This design was run with a modified .lib file in place of the original IHP SG13G2 PDK's. Gate delays, capacitances and power were changed (see the excerpt below), so these are not the results of the original IHP SG13G2. The PDK's .lef, .gds and wire RC files are unchanged.

`src/rtl/axi_read_arbiter_pkg.sv`:
```
// Shared types and constants for the AXI read-port arbiter.
package axi_read_arbiter_pkg;

  typedef enum logic [1:0] {
    IDLE,
    ADDR,
    DATA
  } arb_state_t;

  localparam logic [1:0]  AXI_BURST_INCR = 2'd1;
  localparam int unsigned AXI_LEN_W      = 8;

  // Index width for n requesters; never narrower than one bit.
  function automatic int unsigned idx_width(input int unsigned n);
    return (n > 1) ? $clog2(n) : 1;
  endfunction

endpackage

```
`src/rtl/axi_arb_picker.sv`:
```
// Combinational rotating-priority picker: searches req_i from start_i upward
// and wraps. A start index of zero gives plain fixed priority.
module axi_arb_picker
  import axi_read_arbiter_pkg::*;
#(
  parameter int unsigned NUM_REQ = 2,
  parameter int unsigned IDX_W   = idx_width(NUM_REQ)
) (
  input  logic [NUM_REQ-1:0] req_i,
  input  logic [IDX_W-1:0]   start_i,
  output logic [NUM_REQ-1:0] grant_o,
  output logic [IDX_W-1:0]   idx_o,
  output logic               any_o
);

  int unsigned j;

  always_comb begin
    grant_o = '0;
    idx_o   = '0;
    any_o   = 1'b0;
    j       = 0;
    for (int unsigned k = 0; k < NUM_REQ; k++) begin
      j = int'(start_i) + k;
      if (j >= NUM_REQ) j = j - NUM_REQ;
      if (!any_o && req_i[j[IDX_W-1:0]]) begin
        any_o                   = 1'b1;
        grant_o[j[IDX_W-1:0]]   = 1'b1;
        idx_o                   = j[IDX_W-1:0];
      end
    end
  end

endmodule

```
`src/rtl/axi_read_arbiter.sv`:
```
// One-outstanding-burst arbiter sharing an AXI4 read port among NUM_REQ clients.
// Define AXI_READ_ARBITER_ROUND_ROBIN_EN for round-robin instead of fixed priority.
module axi_read_arbiter
  import axi_read_arbiter_pkg::*;
#(
  parameter int unsigned NUM_REQ = 2,
  parameter int unsigned DATA_W  = 64
) (
  input  logic                        clk,
  input  logic                        reset,
  input  logic [NUM_REQ-1:0]          req_valid,
  output logic [NUM_REQ-1:0]          req_ready,
  input  logic [NUM_REQ*32-1:0]       req_addr,
  input  logic [NUM_REQ*AXI_LEN_W-1:0] req_len,
  output logic [NUM_REQ-1:0]          rsp_valid,
  output logic [DATA_W-1:0]           rsp_data,
  output logic                        rsp_last,
  output logic                        busy,
  output logic                        len_err,
  output logic                        axi_ar_valid,
  input  logic                        axi_ar_ready,
  output logic [31:0]                 axi_ar_payload_addr,
  output logic [AXI_LEN_W-1:0]        axi_ar_payload_len,
  output logic [1:0]                  axi_ar_payload_burst,
  input  logic                        axi_r_valid,
  output logic                        axi_r_ready,
  input  logic [DATA_W-1:0]           axi_r_payload_data,
  input  logic                        axi_r_payload_last
);

  localparam int unsigned IDX_W = idx_width(NUM_REQ);

  arb_state_t           state_q, state_d;
  logic [IDX_W-1:0]     owner_q, owner_d;
  logic [31:0]          addr_q, addr_d;
  logic [AXI_LEN_W-1:0] len_q, len_d;
  logic [8:0]           beat_cnt_q, beat_cnt_d;
  logic                 len_err_q, len_err_d;
  logic [NUM_REQ-1:0]   rsp_valid_q, rsp_valid_d;
  logic [DATA_W-1:0]    rsp_data_q, rsp_data_d;
  logic                 rsp_last_q, rsp_last_d;

  logic [NUM_REQ-1:0]   pick_grant;
  logic [IDX_W-1:0]     pick_idx;
  logic                 pick_any;
  logic [IDX_W-1:0]     start_idx;

`ifdef AXI_READ_ARBITER_ROUND_ROBIN_EN
  logic [IDX_W-1:0]     rr_q, rr_d;
  assign start_idx = rr_q;
`else
  assign start_idx = '0;
`endif

  axi_arb_picker #(
    .NUM_REQ (NUM_REQ),
    .IDX_W   (IDX_W)
  ) u_picker (
    .req_i   (req_valid),
    .start_i (start_idx),
    .grant_o (pick_grant),
    .idx_o   (pick_idx),
    .any_o   (pick_any)
  );

  always_comb begin
    state_d     = state_q;
    owner_d     = owner_q;
    addr_d      = addr_q;
    len_d       = len_q;
    beat_cnt_d  = beat_cnt_q;
    len_err_d   = len_err_q;
    rsp_valid_d = '0;
    rsp_data_d  = rsp_data_q;
    rsp_last_d  = 1'b0;
    req_ready   = '0;
`ifdef AXI_READ_ARBITER_ROUND_ROBIN_EN
    rr_d        = rr_q;
`endif
    unique case (state_q)
      IDLE: begin
        if (pick_any) begin
          req_ready = pick_grant;
          owner_d   = pick_idx;
          addr_d    = req_addr[32*pick_idx +: 32];
          len_d     = req_len[AXI_LEN_W*pick_idx +: AXI_LEN_W];
          state_d   = ADDR;
`ifdef AXI_READ_ARBITER_ROUND_ROBIN_EN
          rr_d      = (int'(pick_idx) == NUM_REQ - 1) ? '0 : pick_idx + 1'b1;
`endif
        end
      end
      ADDR: begin
        if (axi_ar_ready) begin
          beat_cnt_d = '0;
          state_d    = DATA;
        end
      end
      DATA: begin
        if (axi_r_valid) begin
          rsp_valid_d[owner_q] = 1'b1;
          rsp_data_d           = axi_r_payload_data;
          rsp_last_d           = axi_r_payload_last;
          beat_cnt_d           = beat_cnt_q + 9'd1;
          // Short burst flags on r_last; over-long burst flags on the beat past len.
          if (axi_r_payload_last) begin
            state_d = IDLE;
            if (beat_cnt_q != {1'b0, len_q}) len_err_d = 1'b1;
          end else if (beat_cnt_q == {1'b0, len_q}) begin
            len_err_d = 1'b1;
          end
        end
      end
      default: state_d = IDLE;
    endcase
    if (reset) req_ready = '0;
  end

  always_ff @(posedge clk) begin
    if (reset) begin
      state_q     <= IDLE;
      owner_q     <= '0;
      addr_q      <= '0;
      len_q       <= '0;
      beat_cnt_q  <= '0;
      len_err_q   <= 1'b0;
      rsp_valid_q <= '0;
      rsp_data_q  <= '0;
      rsp_last_q  <= 1'b0;
`ifdef AXI_READ_ARBITER_ROUND_ROBIN_EN
      rr_q        <= '0;
`endif
    end else begin
      state_q     <= state_d;
      owner_q     <= owner_d;
      addr_q      <= addr_d;
      len_q       <= len_d;
      beat_cnt_q  <= beat_cnt_d;
      len_err_q   <= len_err_d;
      rsp_valid_q <= rsp_valid_d;
      rsp_data_q  <= rsp_data_d;
      rsp_last_q  <= rsp_last_d;
`ifdef AXI_READ_ARBITER_ROUND_ROBIN_EN
      rr_q        <= rr_d;
`endif
    end
  end

  assign axi_ar_valid         = (state_q == ADDR);
  assign axi_r_ready          = (state_q == DATA);
  assign busy                 = (state_q != IDLE);
  assign axi_ar_payload_addr  = addr_q;
  assign axi_ar_payload_len   = len_q;
  assign axi_ar_payload_burst = AXI_BURST_INCR;
  assign rsp_valid            = rsp_valid_q;
  assign rsp_data             = rsp_data_q;
  assign rsp_last             = rsp_last_q;
  assign len_err              = len_err_q;

endmodule
```
`config.mk`:
```
export PLATFORM = ihp-sg13g2
export DESIGN_NAME = axi_read_arbiter
export DESIGN_NICKNAME = d
export VERILOG_FILES = /design/src/rtl/axi_read_arbiter_pkg.sv /design/src/rtl/axi_arb_picker.sv /design/src/rtl/axi_read_arbiter.sv
export SDC_FILE = /design/constraint.sdc
export NUM_CORES = 1
export LEC_CHECK = 0
export BUFFER_PORTS_ARGS = -buffer_cell sg13g2_buf_2
export CELL_PAD_IN_SITES_DETAIL_PLACEMENT = 1
export CELL_PAD_IN_SITES_GLOBAL_PLACEMENT = 2
export CORE_MARGIN = 24
export CORE_UTILIZATION = 30
export CTS_CLUSTER_DIAMETER = 50
export DETAILED_ROUTE_END_ITERATION = 7
export GPL_ROUTABILITY_DRIVEN = 0
export GPL_TIMING_DRIVEN = 0
export HOLD_SLACK_MARGIN = 0.05
export LIB_FILES = /design/modified/sg13g2_stdcell_typ_1p20V_25C.lib
export PLACE_DENSITY = 0.76
export SLEW_MARGIN = 30
export SYNTH_ARGS = -nofsm -noshare
export SYNTH_HDL_FRONTEND = slang
export SYNTH_SLANG_ARGS = --single-unit
export TNS_END_PERCENT = 100
```
`constraint.sdc`:
```
create_clock -name clk -period 1.9 [get_ports clk]
set_clock_uncertainty 0.1 [all_clocks]
set_input_delay 0.38 -clock clk [delete_from_list [all_inputs] [get_ports clk]]
set_output_delay 0.38 -clock clk [all_outputs]
set_load 0.005 [all_outputs]
```
`ihp-sg13g2_excerpts/config.mk`:
```
# Some lines of ihp-sg13g2/config.mk
# A value set with ?= is a default, which the design's own settings replace.
export DONT_USE_CELLS += \
sg13g2_lgcp_1 \
sg13g2_sighold \
sg13g2_slgcp_1 \
sg13g2_dfrbp_2
export IO_PLACER_V ?= Metal2
export IO_PLACER_H ?= Metal3
export MIN_ROUTING_LAYER    ?= Metal2
export MAX_ROUTING_LAYER    ?= Metal5
```
`ihp-sg13g2_excerpts/tech.lef`:
```
# Some lines of ihp-sg13g2/lef/sg13g2_tech.lef
LAYER Metal1
  TYPE ROUTING ;
  DIRECTION HORIZONTAL ;
  PITCH 0.42 ;
  WIDTH 0.16 ;
END Metal1
LAYER Metal2
  TYPE ROUTING ;
  DIRECTION VERTICAL ;
  PITCH 0.48 ;
  WIDTH 0.20 ;
END Metal2
LAYER Metal3
  TYPE ROUTING ;
  DIRECTION HORIZONTAL ;
  PITCH 0.42 ;
  WIDTH 0.20 ;
END Metal3
LAYER Metal4
  TYPE ROUTING ;
  DIRECTION VERTICAL ;
  PITCH 0.48 ;
  WIDTH 0.20 ;
END Metal4
LAYER Metal5
  TYPE ROUTING ;
  DIRECTION HORIZONTAL ;
  PITCH 0.42 ;
  WIDTH 0.20 ;
END Metal5
# Some lines of ihp-sg13g2/lef/sg13g2_stdcell.lef
SITE CoreSite
  CLASS CORE ;
  SIZE 0.48 BY 3.78 ;
END CoreSite
```
`ihp-sg13g2_excerpts/setRC.tcl`:
```
# Some lines of ihp-sg13g2/setRC.tcl
# Resistance in kohm and capacitance in pF, per um of wire. Final timing uses extracted values instead.
set_layer_rc -layer Metal2 -resistance 2.53519E-03 -capacitance 1.69121E-04
set_layer_rc -layer Metal3 -resistance 1.54329E-03 -capacitance 1.82832E-04
set_layer_rc -layer Metal4 -resistance 6.31424E-04 -capacitance 1.66454E-04
set_layer_rc -layer Metal5 -resistance 6.84051E-04 -capacitance 8.57431E-05
set_wire_rc -signal -resistance 2.07259E-03 -capacitance 1.73072E-04
set_wire_rc -clock -resistance 2.48603E-03 -capacitance 1.44812E-04
```
`ihp-sg13g2_excerpts/modified/cells.lib`:
```
/* modified .lib (not the original values) */
/* An excerpt, not the whole library; the values are the modified ones that the flow read. It holds,
   for a selection of cell families, the type with the most total area after synthesis of run 1.
   Some cells of the worst setup path after layout of run 1 are included. Delay tables are given for
   some arcs of that path, cut to the rows and columns near its slews and loads. Further tables are
   examples, with their first few index points only. Other cells, attributes and tables are omitted.
   */
/* /design/modified/sg13g2_stdcell_typ_1p20V_25C.lib (modified) */
library (sg13g2_stdcell_typ_1p20V_25C) {
  delay_model : table_lookup;
  capacitive_load_unit (1,pf);
  leakage_power_unit : "1pW";
  time_unit : "1ns";
  voltage_unit : "1V";
  input_threshold_pct_fall : 50;
  input_threshold_pct_rise : 50;
  nom_voltage : 1.2;
  output_threshold_pct_fall : 50;
  output_threshold_pct_rise : 50;
  slew_lower_threshold_pct_fall : 20;
  slew_lower_threshold_pct_rise : 20;
  slew_upper_threshold_pct_fall : 80;
  slew_upper_threshold_pct_rise : 80;
  power_lut_template (POWER_7x7ds1) {
    variable_1 : input_transition_time;
    variable_2 : total_output_net_capacitance;
  }
  lu_table_template (TIMING_DELAY_7x7ds1) {
    variable_1 : input_net_transition;
    variable_2 : total_output_net_capacitance;
  }
  power_lut_template (passive_POWER_7x1ds1) {
    variable_1 : input_transition_time;
  }
  cell (sg13g2_a21oi_1) {
    area : 9.072;
    cell_leakage_power : 176.295;
    pin (Y) {
      direction : "output";
      function : "!((A1*A2)+B1)";
      timing () {
        related_pin : "A1";
        timing_sense : negative_unate;
        timing_type : combinational;
        cell_rise (TIMING_DELAY_7x7ds1) {
          index_1 ("0.0186, 0.0966, 0.174");
          index_2 ("0.001, 0.0234");
          values ( \
            "0.0281461, 0.107222", \
            "0.0435887, 0.126697", \
            "0.052042, 0.143071" \
          );
        }
      }
    }
    pin (A1) {
      direction : "input";
      capacitance : 0.00298378;
    }
    pin (A2) {
      direction : "input";
      capacitance : 0.003019;
    }
    pin (B1) {
      direction : "input";
      capacitance : 0.00284951;
    }
  }
  cell (sg13g2_and2_1) {
    area : 9.072;
    cell_leakage_power : 258.707;
    pin (X) {
      direction : "output";
      function : "(A*B)";
      timing () {
        related_pin : "A";
        timing_sense : positive_unate;
        timing_type : combinational;
        cell_rise (TIMING_DELAY_7x7ds1) {
          index_1 ("0.0966, 0.174, 0.3294, 0.6408");
          index_2 ("0.001, 0.0234");
          values ( \
            "0.0669713, 0.114407", \
            "0.0813355, 0.129333", \
            "0.101637, 0.151618", \
            "0.128707, 0.183626" \
          );
        }
      }
    }
    pin (A) {
      direction : "input";
      capacitance : 0.00244086;
    }
    pin (B) {
      direction : "input";
      capacitance : 0.00243468;
    }
  }
  cell (sg13g2_buf_1) {
    area : 7.2576;
    pin (X) {
      direction : "output";
      function : "A";
      timing () {
        related_pin : "A";
        timing_sense : positive_unate;
        timing_type : combinational;
        cell_rise (TIMING_DELAY_7x7ds1) {
          index_1 ("0.0186, 0.0966");
          index_2 ("0.039, 0.0648");
          values ( \
            "0.13188, 0.19158", \
            "0.160086, 0.219693" \
          );
        }
      }
    }
    pin (A) {
      direction : "input";
      capacitance : 0.00196915;
    }
  }
  cell (sg13g2_buf_2) {
    area : 9.072;
    cell_leakage_power : 177.914;
    pin (X) {
      direction : "output";
      function : "A";
      timing () {
        related_pin : "A";
        timing_sense : positive_unate;
        timing_type : combinational;
        cell_rise (TIMING_DELAY_7x7ds1) {
          index_1 ("0.0186, 0.0966");
          index_2 ("0.001, 0.0468, 0.078");
          values ( \
            "0.0465367, 0.104748, 0.141073", \
            "0.077612, 0.13672, 0.173005" \
          );
        }
      }
    }
    pin (A) {
      direction : "input";
      capacitance : 0.00227876;
    }
  }
  cell (sg13g2_dfrbpq_1) {
    area : 48.9888;
    cell_leakage_power : 566.673;
    pin (Q) {
      direction : "output";
      function : "IQ";
      timing () {
        related_pin : "CLK";
        timing_sense : non_unate;
        timing_type : rising_edge;
        cell_rise (TIMING_DELAY_7x7ds1) {
          index_1 ("0.0186, 0.0966, 0.174");
          index_2 ("0.001, 0.0234, 0.039");
          values ( \
            "0.143807, 0.203832, 0.243682", \
            "0.178372, 0.238926, 0.278883", \
            "0.201988, 0.26243, 0.302377" \
          );
        }
      }
    }
    pin (CLK) {
      direction : "input";
      capacitance : 0.0026035;
      internal_power () {
        rise_power (passive_POWER_7x1ds1) {
          index_1 ("0.0186, 0.0966, 0.174");
          values ( \
            "0.0128143, 0.0123662, 0.0123968" \
          );
        }
      }
    }
    pin (D) {
      direction : "input";
      capacitance : 0.00133444;
    }
    pin (RESET_B) {
      direction : "input";
      capacitance : 0.00478146;
    }
    ff (IQ,IQN) {
      clear : "RESET_B'";
      clocked_on : "CLK";
      next_state : "D";
    }
  }
  cell (sg13g2_inv_1) {
    area : 5.4432;
    cell_leakage_power : 119.076;
    pin (Y) {
      direction : "output";
      function : "!(A)";
      timing () {
        related_pin : "A";
        timing_sense : negative_unate;
        timing_type : combinational;
        cell_rise (TIMING_DELAY_7x7ds1) {
          index_1 ("0.0186, 0.0966, 0.174");
          index_2 ("0.001, 0.0234");
          values ( \
            "0.0150122, 0.0619747", \
            "0.0290784, 0.0929867", \
            "0.0361053, 0.117552" \
          );
        }
      }
    }
    pin (A) {
      direction : "input";
      capacitance : 0.00249468;
    }
  }
  cell (sg13g2_mux2_1) {
    area : 18.144;
    cell_leakage_power : 450.8;
    pin (X) {
      direction : "output";
      function : "(!S*A0)+(S*A1)";
      timing () {
        related_pin : "A0";
        timing_sense : positive_unate;
        timing_type : combinational;
        cell_rise (TIMING_DELAY_7x7ds1) {
          index_1 ("0.0186, 0.0966");
          index_2 ("0.001, 0.0234");
          values ( \
            "0.0419918, 0.0795274", \
            "0.0608677, 0.0985802" \
          );
        }
      }
      internal_power () {
        related_pin : "S";
        rise_power (POWER_7x7ds1) {
          index_1 ("0.0186, 0.0966");
          index_2 ("0.001, 0.0234");
          values ( \
            "0.0136152, 0.0141861", \
            "0.0134781, 0.0140201" \
          );
        }
      }
    }
    pin (A0) {
      direction : "input";
      capacitance : 0.00280836;
    }
    pin (A1) {
      direction : "input";
      capacitance : 0.00291346;
    }
    pin (S) {
      direction : "input";
      capacitance : 0.00510081;
    }
  }
  cell (sg13g2_nand2_1) {
    area : 7.2576;
    cell_leakage_power : 84.4954;
    pin (Y) {
      direction : "output";
      function : "!(A*B)";
      timing () {
        related_pin : "A";
        timing_sense : negative_unate;
        timing_type : combinational;
        cell_rise (TIMING_DELAY_7x7ds1) {
          index_1 ("0.0186, 0.0966");
          index_2 ("0.001, 0.0234");
          values ( \
            "0.0140852, 0.0538534", \
            "0.0270975, 0.0802981" \
          );
        }
      }
      internal_power () {
        related_pin : "B";
        rise_power (POWER_7x7ds1) {
          index_1 ("0.0186, 0.0966, 0.174");
          index_2 ("0.001, 0.0234");
          values ( \
            "0.00205242, 0.00220766", \
            "0.00189191, 0.00206443", \
            "0.00201432, 0.00199954" \
          );
        }
      }
    }
    pin (A) {
      direction : "input";
      capacitance : 0.00242418;
    }
    pin (B) {
      direction : "input";
      capacitance : 0.00250162;
    }
  }
  cell (sg13g2_nor2b_1) {
    area : 9.072;
    pin (Y) {
      direction : "output";
      function : "!(A+!B_N)";
      timing () {
        related_pin : "B_N";
        timing_sense : positive_unate;
        timing_type : combinational;
        cell_rise (TIMING_DELAY_7x7ds1) {
          index_1 ("0.0186, 0.0966, 0.174");
          index_2 ("0.001, 0.0234");
          values ( \
            "0.0711717, 0.201167", \
            "0.104375, 0.234615", \
            "0.125719, 0.256139" \
          );
        }
      }
    }
    pin (A) {
      direction : "input";
      capacitance : 0.00295271;
    }
    pin (B_N) {
      direction : "input";
      capacitance : 0.00228859;
    }
  }
  cell (sg13g2_nor3_2) {
    area : 16.3296;
    cell_leakage_power : 194.996;
    pin (Y) {
      direction : "output";
      function : "!(A+B+C)";
    }
    pin (A) {
      direction : "input";
      capacitance : 0.00581729;
    }
    pin (B) {
      direction : "input";
      capacitance : 0.00580932;
    }
    pin (C) {
      direction : "input";
      capacitance : 0.00562757;
    }
  }
  cell (sg13g2_o21ai_1) {
    area : 9.072;
    cell_leakage_power : 143.103;
    pin (Y) {
      direction : "output";
      function : "!((A1+A2)*B1)";
      timing () {
        related_pin : "A1";
        timing_sense : negative_unate;
        timing_type : combinational;
        cell_rise (TIMING_DELAY_7x7ds1) {
          index_1 ("0.0186, 0.0966");
          index_2 ("0.001, 0.0234");
          values ( \
            "0.0427786, 0.143121", \
            "0.0610229, 0.16386" \
          );
        }
      }
    }
    pin (A1) {
      direction : "input";
      capacitance : 0.00289953;
    }
    pin (A2) {
      direction : "input";
      capacitance : 0.00287292;
    }
    pin (B1) {
      direction : "input";
      capacitance : 0.00276028;
    }
  }
  cell (sg13g2_or2_1) {
    area : 9.072;
    cell_leakage_power : 212.556;
    pin (X) {
      direction : "output";
      function : "(A+B)";
      timing () {
        related_pin : "A";
        timing_sense : positive_unate;
        timing_type : combinational;
        cell_rise (TIMING_DELAY_7x7ds1) {
          index_1 ("0.0186, 0.0966, 0.174");
          index_2 ("0.001, 0.0234, 0.039");
          values ( \
            "0.0428387, 0.0929792, 0.125988", \
            "0.0710831, 0.121621, 0.154671", \
            "0.0892977, 0.140497, 0.173515" \
          );
        }
      }
    }
    pin (A) {
      direction : "input";
      capacitance : 0.00283906;
    }
    pin (B) {
      direction : "input";
      capacitance : 0.00264169;
    }
  }
  cell (sg13g2_tiehi) {
    area : 7.2576;
    cell_leakage_power : 105.68;
    pin (L_HI) {
      direction : "output";
      function : "1";
    }
  }
  cell (sg13g2_xor2_1) {
    area : 14.5152;
    cell_leakage_power : 282.77;
    pin (X) {
      direction : "output";
      function : "(A^B)";
      timing () {
        related_pin : "A";
        timing_sense : non_unate;
        timing_type : combinational;
        cell_rise (TIMING_DELAY_7x7ds1) {
          index_1 ("0.0186, 0.0966");
          index_2 ("0.001, 0.0234, 0.039");
          values ( \
            "0.0487427, 0.158254, 0.233257", \
            "0.0724919, 0.185727, 0.260974" \
          );
        }
      }
    }
    pin (A) {
      direction : "input";
      capacitance : 0.00626234;
    }
    pin (B) {
      direction : "input";
      capacitance : 0.00559781;
    }
  }
}
```
(results with the modified .lib)
The excerpt's cells in the synthesized netlist of run 1
Cells by type: dfrbpq_1 (number 120, area 5878.7 sq um); nand2_1 (number 133, area 965.3 sq um); mux2_1 (number 42, area 762.0 sq um); a21oi_1 (number 80, area 725.8 sq um); nor3_2 (number 40, area 653.2 sq um); buf_2 (number 19, area 172.4 sq um); buf_1 (number 21, area 152.4 sq um); xor2_1 (number 5, area 72.6 sq um); and2_1 (number 6, area 54.4 sq um); o21ai_1 (number 6, area 54.4 sq um); or2_1 (number 4, area 36.3 sq um); inv_1 (number 6, area 32.7 sq um); nor2b_1 (number 3, area 27.2 sq um); tiehi (number 1, area 7.3 sq um); other types (19) (number 135, area 1422.5 sq um); all cells (number 621, area 11017.0 sq um).

Worst setup path after layout of run 1, arc by arc
Loads are pin plus wire capacitance. Wire resistance can move a delay away from a plain table lookup.

Path kind: input -> output. Arrival at the input port: 0.3800 ns.

Arc by arc: buf_2 (arc A->X, edge in and out rise->rise, wire delay to the input 0.0001 ns, input transition 0.0002 ns, load 0.0069 pF, arc delay 0.0467 ns); nor2b_1 (arc B_N->Y, edge in and out rise->rise, wire delay to the input 0.0000 ns, input transition 0.0206 ns, load 0.0040 pF, arc delay 0.0896 ns); buf_2 (arc A->X, edge in and out rise->rise, wire delay to the input 0.0000 ns, input transition 0.0508 ns, load 0.0414 pF, arc delay 0.1106 ns); buf_2 (arc A->X, edge in and out rise->rise, wire delay to the input 0.0004 ns, input transition 0.0774 ns, load 0.0157 pF, arc delay 0.0887 ns); buf_1 (arc A->X, edge in and out rise->rise, wire delay to the input 0.0001 ns, input transition 0.0364 ns, load 0.0507 pF, arc delay 0.1652 ns); and2_1 (arc A->X, edge in and out rise->rise, wire delay to the input 0.0003 ns, input transition 0.1750 ns, load 0.0119 pF, arc delay 0.1048 ns); buf_2 (arc A->X, edge in and out rise->rise, wire delay to the input 0.0000 ns, input transition 0.0426 ns, load 0.0141 pF, arc delay 0.0728 ns).

Data arrival time: 1.0596 ns. Required time: 1.4200 ns. Path slack: 0.3604 ns.

(results with the modified .lib)
==> impl_metrics.csv, run 1 <==
group,metric,value,unit
sta,setup_viol_count_final,0,
grt,antenna_found_initial,0,
routing,wl,32.0,mm
worst_hold_path,min_path_cells,3,
grt,grt_start_max_net_pins,17,
logic_synthesis,synth_area,0.0110,sq mm
floorplanning,ios,266,
cts,cts.sinks,120,
cts,cts_max_level,5,
placement,dp_cells,1045,
logic_synthesis,synthCells,621,
logic_synthesis,ys_warn_count,1,
setup_path,cp_max_fo,8,
setup_path,r2r_setup_slack,0.54,ns
logic_synthesis,yosysUniqueCellTypes,33,
floorplanning,die_w,240,um
floorplanning,die_height,240,um
cts,cts_inserted_buffers,49,
worst_hold_path,min-delay-path-class,"in -> reg",
outcome,violations,"max-fanout violations",
grt,grt-ovfl-total,0,
sta,hold_ws,0.120,ns
setup_path,start_kind,"input port",
power_and_ir_drop,power_frac_comb,9.0,%
cells_and_area,drive_gt1_share,38.8,%
cts,worstSkewPairLatency,0.28,ns
power_and_ir_drop,vdd_drop_max,6.85,mV
worst_hold_path,min_from,"axi_r_payload_data[23]",
cts,cts_tree,"done",
setup_path,cp.arrival,1.06,ns
sta,finalCritPeriodShare,81.0,%
logic_synthesis,synthXorXnorAreaFrac,1.05,%
routing,drt_iter0_drc,205,
outcome,status,"complete, but fails checks",
floorplanning,rows,50,
routing,drtPass1Iterations,4,
logic_synthesis,muxShareOfSynthArea,6.92,%
sta,tightest_slew,0.260,ns
power_and_ir_drop,p_leak,2140,nW
setup_path,endpoint_kind,"output port",
flow_run,drv_cap,0,
power_and_ir_drop,intPower,0.00731,W
floorplanning,tap_cells,0,
routing,viasPerCell,4.86,
setup_path,rr_startpoint,"state_q[0]",
power_and_ir_drop,power.switching,0.00137,W
logic_synthesis,ys_top_cells_by_area,"dfrbpq_1 53%, nand2_1 8.8%, mux2_1 6.9%",
cells_and_area,diodes,0,
grt,grt_pass1_wl,46.3,mm
power_and_ir_drop,switching_share,15.7,%
logic_synthesis,yosysTopAreaCell,"dfrbpq_1",
grt,grt_pass1_vias,6200,
routing,route.detailed.drc,0,
setup_path,reg2reg_to,"rsp_data[13]",
sta,period_needed,1.54,ns
routing,wire_per_inst,29.0,um
placement,numPortBuffers,262,
routing,num_vias,5351,
cells_and_area,area_growth,46.3,%
routing,drtAntennaViolNets,0,
cells_and_area,final_cells,1102,
placement,dpl.hpwl,26.1,mm
setup_path,critPathKind,"in -> out",
cts,cts_hold_buf,0,
sta,hold_viol,0,
cells_and_area,nNetsFinal,1247,
cts,clk_pin_slew_worst_paths,0.02,ns
logic_synthesis,syn_area_per_cell,17.7,sq um
power_and_ir_drop,powerDensity,539,mW/mm^2
floorplanning,initial_core_util,30.4,%
logic_synthesis,synth_compound_area_share,7.30,%
setup_path,cp.required,1.42,ns
sta,layout_setup_ws,0.360,ns
sta,timing.fmax,650,MHz
logic_synthesis,synthSimpleGateAreaFrac,25.4,%
floorplanning,dieArea,0.0574,sq mm
logic_synthesis,yosysTopAreaCellShare,53.4,%
placement,dp_slack,0.250,ns
grt,grt_util_all_layers,7.28,%
logic_synthesis,ys_ff_latch,120,
sta,fin_setup_tns,0,ns
sta,relSlewSlack,89.6,%
worst_hold_path,hold_path_end,"rsp_data[23]",
power_and_ir_drop,p_seq_share,48.6,%
sta,drv_fanout,1,
sta,rsz0062_at_grt,"false",
sta,drv_slew,0,
setup_path,r2r_cells,10,
cts,post_cts_resized,0,
cts,clock_path_buffers,3,
cts,post-cts-setup-buffer-count,0,
floorplanning,design.core.area,0.0362,sq mm
logic_synthesis,synth_comb_area_leader,"simple AND/OR/NAND/NOR gates",
cells_and_area,fillers,2542,
power_and_ir_drop,clkPwrFrac,42.3,%
cts,cts-root-buf,"buf_8",
logic_synthesis,yosysSeqAreaShare,53.4,%
Yosys cell counts:
library cell,instances
buf_4,8
buf_8,7
a21o_1,1
buf_1,21
a21oi_1,80
or2_1,4
o21ai_1,6
xnor2_1,3
buf_2,19
tielo,1
nand2b_1,3
tiehi,1
nor4_1,1
mux2_1,42
nand4_1,4
nor2_1,47
inv_1,6
nor3_1,4
inv_2,1
a22oi_1,1
nand3_1,3
or3_1,1
nor3_2,40
nand2_1,133
and2_1,6
nand3b_1,6
or2_2,1
nor2b_1,3
and4_1,1
nor2_2,41
dfrbpq_1,120
and3_1,1
xor2_1,5
cells in the final DEF, fill, tap and decap left out, types with 3 or more instances in the layout:
cell type / netlist / layout
buf_16: 0 / 16
nand3b_1: 6 / 6
mux2_1: 42 / 42
a21oi_1: 80 / 80
inv_1: 6 / 14
nand2b_1: 3 / 3
nor2_1: 47 / 47
buf_8: 7 / 40
or2_1: 4 / 4
nor3_2: 40 / 40
dfrbpq_1: 120 / 120
and2_1: 6 / 6
buf_2: 19 / 281
nand2_1: 133 / 133
buf_1: 21 / 63
buf_4: 8 / 8
nand3_1: 3 / 3
nor2b_1: 3 / 3
tiehi: 1 / 121
xor2_1: 5 / 5
nor3_1: 4 / 4
o21ai_1: 6 / 6
nand4_1: 4 / 4
xnor2_1: 3 / 3
nor2_2: 41 / 41
power by group through the flow:
stage / combinational, W / sequential, W / clock [W]
after global placement: 0.000762 / 0.00425 / 0
after CTS: 0.000797 / 0.00423 / 0.00374
after floorplan: 0.000438 / 0.00424 / 0
after detailed placement: 0.000793 / 0.00425 / 0
after global routing: 0.000865 / 0.00423 / 0.00388
final: 0.000782 / 0.00422 / 0.00368
flip-flops by register name, indices dropped and copies added, names as in the netlist:
register             count
axi_ar_payload_addr     32
axi_ar_payload_len       8
beat_cnt_q               9
len_err                  1
owner_q                  1
rsp_data                64
rsp_last                 1
rsp_valid                2
state_q                  2
cells by family after synthesis:
| logic type | after synthesis |
|---|---|
| and+or+nand+nor | 299 |
| DFF | 120 |
| AOI/OAI and AO/OA | 88 |
| buffers and inverters | 62 |
| muxes | 42 |
| xor gates and xnor gates | 8 |
| other | 2 |
cell type report:
type	instances	area [sq um]	area share [%]
Inverter	7	39.9	0.248
Buffer	55	606	3.76
Clock inverter	8	43.5	0.270
Sequential cell	120	5880	36.5
Multi-Input combinational cell	437	4480	27.8
Tie cell	122	885	5.49
Clock buffer	49	1500	9.33
Timing Repair Buffer	304	2680	16.6
per-layer routing:
layer   wire length, um  GRT usage (%)
Metal2            16700           16.9
Metal3            15300           12.6
Metal4               68              0
Metal5                0              0
metrics by stage:
| step | cell area, sq um | total power (W) | utilization [%] |
|---|---|---|---|
| floorplan | 11900 | 0.00468 | - |
| global placement | 14300 | 0.00501 | 39.4 |
| detailed placement | 14600 | 0.00504 | 40.3 |
| CTS | 16100 | 0.00877 | 44.5 |
| global route | 16100 | 0.00898 | 44.5 |
| finish | 16100 | 0.00868 | 44.5 |
worst max-delay path by stage:
stage                      start      endpoint  slack [ns]
floorplan           req_valid[1]  req_ready[1]        0.70
global placement    req_valid[1]  req_ready[1]        0.48
detailed placement   axi_r_valid  rsp_data[13]        0.25
CTS                 req_valid[1]  req_ready[1]        0.35
global route        req_valid[1]  req_ready[1]        0.27
finish              req_valid[1]  req_ready[1]        0.36
critical path: stages:
cell     delay, ns
buf_2         0.05
nor2b_1       0.09
buf_2         0.11
buf_2         0.09
buf_1         0.17
and2_1        0.10
buf_2         0.07
No activity file was read; power rests on OpenSTA's default activity.
==> inputs of run 2 (changes only) <==
==> constraint.sdc (replaced) <==
create_clock -name clk -period 1.6 [get_ports clk]
set_clock_uncertainty 0.1 [all_clocks]
set_input_delay 0.32 -clock clk [delete_from_list [all_inputs] [get_ports clk]]
set_output_delay 0.32 -clock clk [all_outputs]
set_load 0.005 [all_outputs]
(results with the modified .lib)
==> run 2 against run 1 <==
Compared with the run above: the flow still finishes with violations (max-fanout violations); via count is 3.9% higher; cell count is 4.5% higher; count of clock-buffer cells in the layout stayed put; first-iteration DRC count is 3.4% higher; non-clock buffer count is 50 higher; final area is 5.1% higher; largest power group unchanged; hold slack worse by 0.054 ns.
==> impl_metrics.csv, run 2 (same netlist as run 1, synthesis figures left out) <==
group,metric,value,unit
grt,grt_util_all_layers,7.49,%
sta,hold_viol,0,
setup_path,path_buf_inv,5,
sta,finalCritPeriodShare,88.9,%
setup_path,path_delay_family,"buffers and inverters",
routing,wl,32.9,mm
cts,cts-root-buf,"buf_8",
routing,drtPass1Iterations,4,
sta,layout_setup_ws,0.178,ns
routing,viasPerCell,4.83,
placement,dp_slack,0.00971,ns
setup_path,crit_top_cell,"buf_2",
outcome,status,"complete, but fails checks",
setup_path,cp.depth,7,
floorplanning,ios,266,
cts,clk_pin_slew_worst_paths,0.02,ns
grt,antenna_found_initial,0,
floorplanning,dieArea,0.0574,sq mm
power_and_ir_drop,powerDensity,614,mW/mm^2
cts,worstSkewPairLatency,0.28,ns
placement,dpl.hpwl,26.1,mm
cells_and_area,largest_reg_flops,64,
setup_path,cp_max_fo,8,
sta,tightest_slew,0.261,ns
routing,drtAntennaViolNets,0,
cts,cts_inserted_buffers,49,
grt,grt_pass1_wl,47.8,mm
worst_hold_path,min_path_cells,3,
sta,rsz0062_at_grt,"false",
setup_path,cp.required,1.18,ns
cts,cts_max_level,5,
grt,use_metal3,12.7,%
grt,grt_busiest_layer,"Metal2",
cells_and_area,final_common_cell,"buf_2",
grt,grt_pass1_vias,6407,
flow_run,drv_cap,0,
setup_path,slowest_stage,"buf_1",
floorplanning,rows,50,
cts,cts.sinks,120,
power_and_ir_drop,vdd_drop_max,8.14,mV
sta,fin_setup_tns,0,ns
routing,num_vias,5562,
floorplanning,initial_core_util,30.4,%
placement,numPortBuffers,262,
grt,grt-ovfl-total,0,
routing,route.detailed.drc,0,
grt,grt_start_max_net_pins,17,
outcome,violations,"max-fanout violations",
cells_and_area,final_core_util,46.8,%
cts,cts_tree,"done",
cells_and_area,drive_gt1_share,37.2,%
floorplanning,design.core.area,0.0362,sq mm
floorplanning,die_w,240,um
routing,drt_iter0_drc,212,
sta,timing.fmax,703,MHz
setup_path,path_cells,"buf_2, nor2b_1, buf_2, buf_2, buf_1, and2_1, buf_2",
setup_path,cp_slowest_stage_delay,0.17,ns
sta,setup_viol_count_final,0,
setup_path,critPathKind,"in -> out",
cells_and_area,nNetsFinal,1297,
floorplanning,die_height,240,um
grt,use_metal4,0,%
setup_path,r2r_cells,10,
setup_path,start_kind,"input port",
sta,relSlewSlack,89.6,%
worst_hold_path,min-delay-path-class,"in -> reg",
cells_and_area,most-common-layout-cells,"281 x buf_2, 133 x nand2_1, 121 x tiehi",
sta,drv_slew,0,
sta,period_needed,1.42,ns
sta,drv_fanout,1,
cts,post_cts_resized,0,
setup_path,endpoint_kind,"output port",
power_and_ir_drop,p_leak,2060,nW
cells_and_area,diodes,0,
floorplanning,tap_cells,0,
grt,metal2_usage,17.8,%
cts,clock_path_buffers,3,
setup_path,cp.arrival,1.00,ns
routing,wire_per_inst,28.5,um
cells_and_area,area_growth,53.7,%
run 2: area by class of cell:
class	instances	area, sq um
Clock buffer	49	1500
Tie cell	122	885
Buffer	55	606
Clock inverter	8	43.5
Multi-Input combinational cell	437	4480
Timing Repair Buffer	354	3500
Sequential cell	120	5880
Fill cell	2493	19300
Inverter	7	39.9
run 2: what timing repair did:
item                      CTS  global route
setup buffers               0             0
hold buffers               50             0
hold endpoints to repair   50             0
run 2: path summary, 6_finish.rpt:
path                           from            to  slack, ns
min          axi_r_payload_data[40]  rsp_data[40]       0.07
max reg2reg              state_q[0]  rsp_data[13]       0.25
max                    req_valid[1]  req_ready[1]       0.18
min reg2reg                 owner_q  rsp_valid[0]       0.13
run 2: worst reg2reg max path, delay by kind of cell (launching register included):
family | cells | stage delay [ns]
AOI/OAI and AO/OA | 1 | 0.04
and+or+nand+nor | 2 | 0.10
buffers and inverters | 7 | 0.82
DFF | 1 | 0.18
run 2: per-stage QoR:
stage | area, sq um | hold slack (ns) | total power, W | std cells
finish | 16900 | 0.0662 | 0.0104 | 1152
floorplan | 11900 | 0.117 | 0.00556 | 741
global placement | 14300 | 0.124 | 0.00595 | 1003
global route | 16900 | 0.0520 | 0.0108 | 1152
CTS | 16900 | 0.0509 | 0.0105 | 1152
detailed placement | 14600 | 0.125 | 0.00599 | 1045
run 2: metal layers:
layer,share of wire [%],wire length [um]
Metal5,0,0
Metal4,0.30,98
Metal3,47,15400
Metal2,53,17400
run 2: power by group:
part,internal [W],switching (W),total (W)
Sequential,0.00495,0.0000645,0.00501
Combinational,0.000575,0.000438,0.00101
Clock,0.00323,0.00113,0.00436
Total,0.00876,0.00163,0.0104
==> inputs of run 3 (changes only) <==
--- a/config.mk
+++ b/config.mk
@@ -10,6 +10,7 @@
 export CELL_PAD_IN_SITES_GLOBAL_PLACEMENT = 2
 export CORE_MARGIN = 24
 export CORE_UTILIZATION = 30
+export CTS_BUF_LIST = sg13g2_buf_16
 export CTS_CLUSTER_DIAMETER = 50
 export DETAILED_ROUTE_END_ITERATION = 7
 export GPL_ROUTABILITY_DRIVEN = 0
(results with the modified .lib)
==> run 3 against run 2 <==
Compared with the run above: critical path type unchanged; clock power grew 42%; non-clock buffer count shrank 50; global-route usage shrank 0.16 points; sequential power is essentially flat; via count shrank 2.7%; routed wire length shrank 2.2%; die area is the same; core utilization shrank 0.27 points; largest power group is now the clock network; the run still ends with max-fanout violations unresolved; critical endpoint unchanged.
==> impl_metrics.csv, run 3 (same netlist as run 1, synthesis figures left out) <==
group,metric,value,unit
grt,grt_pass1_vias,6187,
sta,drv_slew,0,
cells_and_area,nNetsFinal,1247,
power_and_ir_drop,vdd_drop_max,9.53,mV
setup_path,path_delay_family,"buffers and inverters",
placement,dpl.hpwl,26.1,mm
outcome,status,"complete, but fails checks",
cts,cts.sinks,120,
setup_path,critPathKind,"in -> out",
setup_path,start_kind,"input port",
grt,grt_start_max_net_pins,17,
sta,drv_fanout,1,
cells_and_area,final_common_cell,"buf_2",
cells_and_area,largest_reg_flops,64,
floorplanning,initial_core_util,30.4,%
sta,timing.fmax,701,MHz
cts,post_cts_resized,0,
setup_path,endpoint_kind,"output port",
setup_path,endpoint,"req_ready[1]",
routing,drtPass1Iterations,4,
cts,cts_tree,"done",
power_and_ir_drop,powerDensity,722,mW/mm^2
floorplanning,ios,266,
floorplanning,design.core.area,0.0362,sq mm
sta,setup_viol_count_final,0,
cts,clock_path_buffers,3,
cells_and_area,multi_input_comb_area,0.00448,sq mm
cts,post-cts-setup-buffer-count,0,
sta,tightest_slew,0.255,ns
cts,worstSkewPairLatency,0.22,ns
sta,period_needed,1.43,ns
grt,grt-ovfl-total,0,
setup_path,cp_slowest_stage_delay,0.17,ns
cts,cts_max_level,5,
floorplanning,die_w,240,um
floorplanning,tap_cells,0,
placement,numPortBuffers,262,
sta,finalCritPeriodShare,89.1,%
sta,hold_viol,0,
routing,wire_per_inst,29.1,um
cells_and_area,most-common-layout-cells,"281 x buf_2, 133 x nand2_1, 121 x tiehi",
setup_path,reg2reg_to,"rsp_data[13]",
setup_path,cp.arrival,1.01,ns
grt,grt_pass1_wl,46.5,mm
routing,drt_iter0_drc,187,
cells_and_area,diodes,0,
setup_path,crit_top_cell,"buf_2",
grt,antenna_found_initial,0,
floorplanning,die_height,240,um
grt,grt_util_all_layers,7.33,%
setup_path,r2r_cells,10,
flow_run,drv_cap,0,
cells_and_area,area_growth,52.8,%
routing,num_vias,5412,
worst_hold_path,min-delay-path-class,"in -> reg",
outcome,violations,"max-fanout violations",
floorplanning,dieArea,0.0574,sq mm
setup_path,rr_startpoint,"state_q[0]",
sta,rsz0062_at_grt,"false",
sta,fin_setup_tns,0,ns
cells_and_area,register_area,0.00588,sq mm
routing,drtAntennaViolNets,0,
setup_path,path_buf_inv,5,
cts,clk_pin_slew_worst_paths,0.02,ns
setup_path,cp_max_fo,8,
power_and_ir_drop,p_leak,2080,nW
sta,relSlewSlack,89.8,%
setup_path,startpoint,"req_valid[1]",
routing,viasPerCell,4.91,
cts,cts_inserted_buffers,49,
setup_path,path_cells,"buf_2, nor2b_1, buf_2, buf_2, buf_1, and2_1, buf_2",
power_and_ir_drop,power,0.0122,W
setup_path,slowest_stage,"buf_1",
setup_path,cp.depth,7,
floorplanning,rows,50,
setup_path,cp.required,1.18,ns
routing,wl,32.1,mm
cts,cts-root-buf,"buf_16",
setup_path,r2r_setup_slack,0.24,ns
cts,cts_hold_buf,0,
routing,route.detailed.drc,0,
cells_and_area,drive_gt1_share,38.8,%
cells_and_area,fillers,2488,
==> run 3: per-stage QoR <==
step	cell area, sq um	hold slack, ns	cells	util (%)	setup slack, ns
final	16800	0.122	1102	46.5	0.174
after global routing	16800	0.0882	1102	46.5	0.0947
after CTS	16800	0.0877	1102	46.5	0.167
after detailed placement	14600	0.125	1045	40.3	0.00971
after global placement	14300	0.124	1003	39.4	0.298
after floorplan	11900	0.117	741	-	0.525
==> run 3: worst min-delay path by stage <==
stage	from	to	slack, ns	cells after the start
global route	axi_r_payload_data[7]	rsp_data[7]	0.09	3
CTS	axi_r_payload_data[11]	rsp_data[11]	0.09	3
floorplan	owner_q	rsp_valid[0]	0.12	1
global placement	owner_q	rsp_valid[0]	0.12	1
detailed placement	owner_q	rsp_valid[0]	0.13	1
finish	axi_r_payload_data[23]	rsp_data[23]	0.12	3
==> run 3: cell type report <==
cell class                      instances  area share (%)
Tie cell                              122            5.26
Buffer                                 55            3.60
Multi-Input combinational cell        437            26.6
Timing Repair Buffer                  304            15.9
Sequential cell                       120            34.9
Clock buffer                           49            13.2
Clock inverter                          8           0.259
Inverter                                7           0.237
==> run 3: where the power goes <==
part | internal (W) | switching (W) | total (W)
clock | 0.00485 | 0.00136 | 0.00621
combinational | 0.000504 | 0.000426 | 0.000930
sequential | 0.00495 | 0.0000645 | 0.00502
total | 0.0103 | 0.00185 | 0.0122
==> run 3: tightest hold or removal path, delay by kind of cell <==
family / cells / cell delay, ns
AOI/OAI and AO/OA: 1 / 0.02
buffers and inverters: 1 / 0.05
and+or+nand+nor: 1 / 0.02
==> run 3: layer usage <==
layer / wire length (um) / track usage [%] / part of all wire [%] / up-vias
Metal1: - / - / - / 2974
Metal2: 16600 / 17.0 / 52 / 2414
Metal3: 15300 / 12.7 / 48 / 24
Metal4: 180 / 0 / 0.56 / 0
Metal5: 0 / 0 / 0 / -
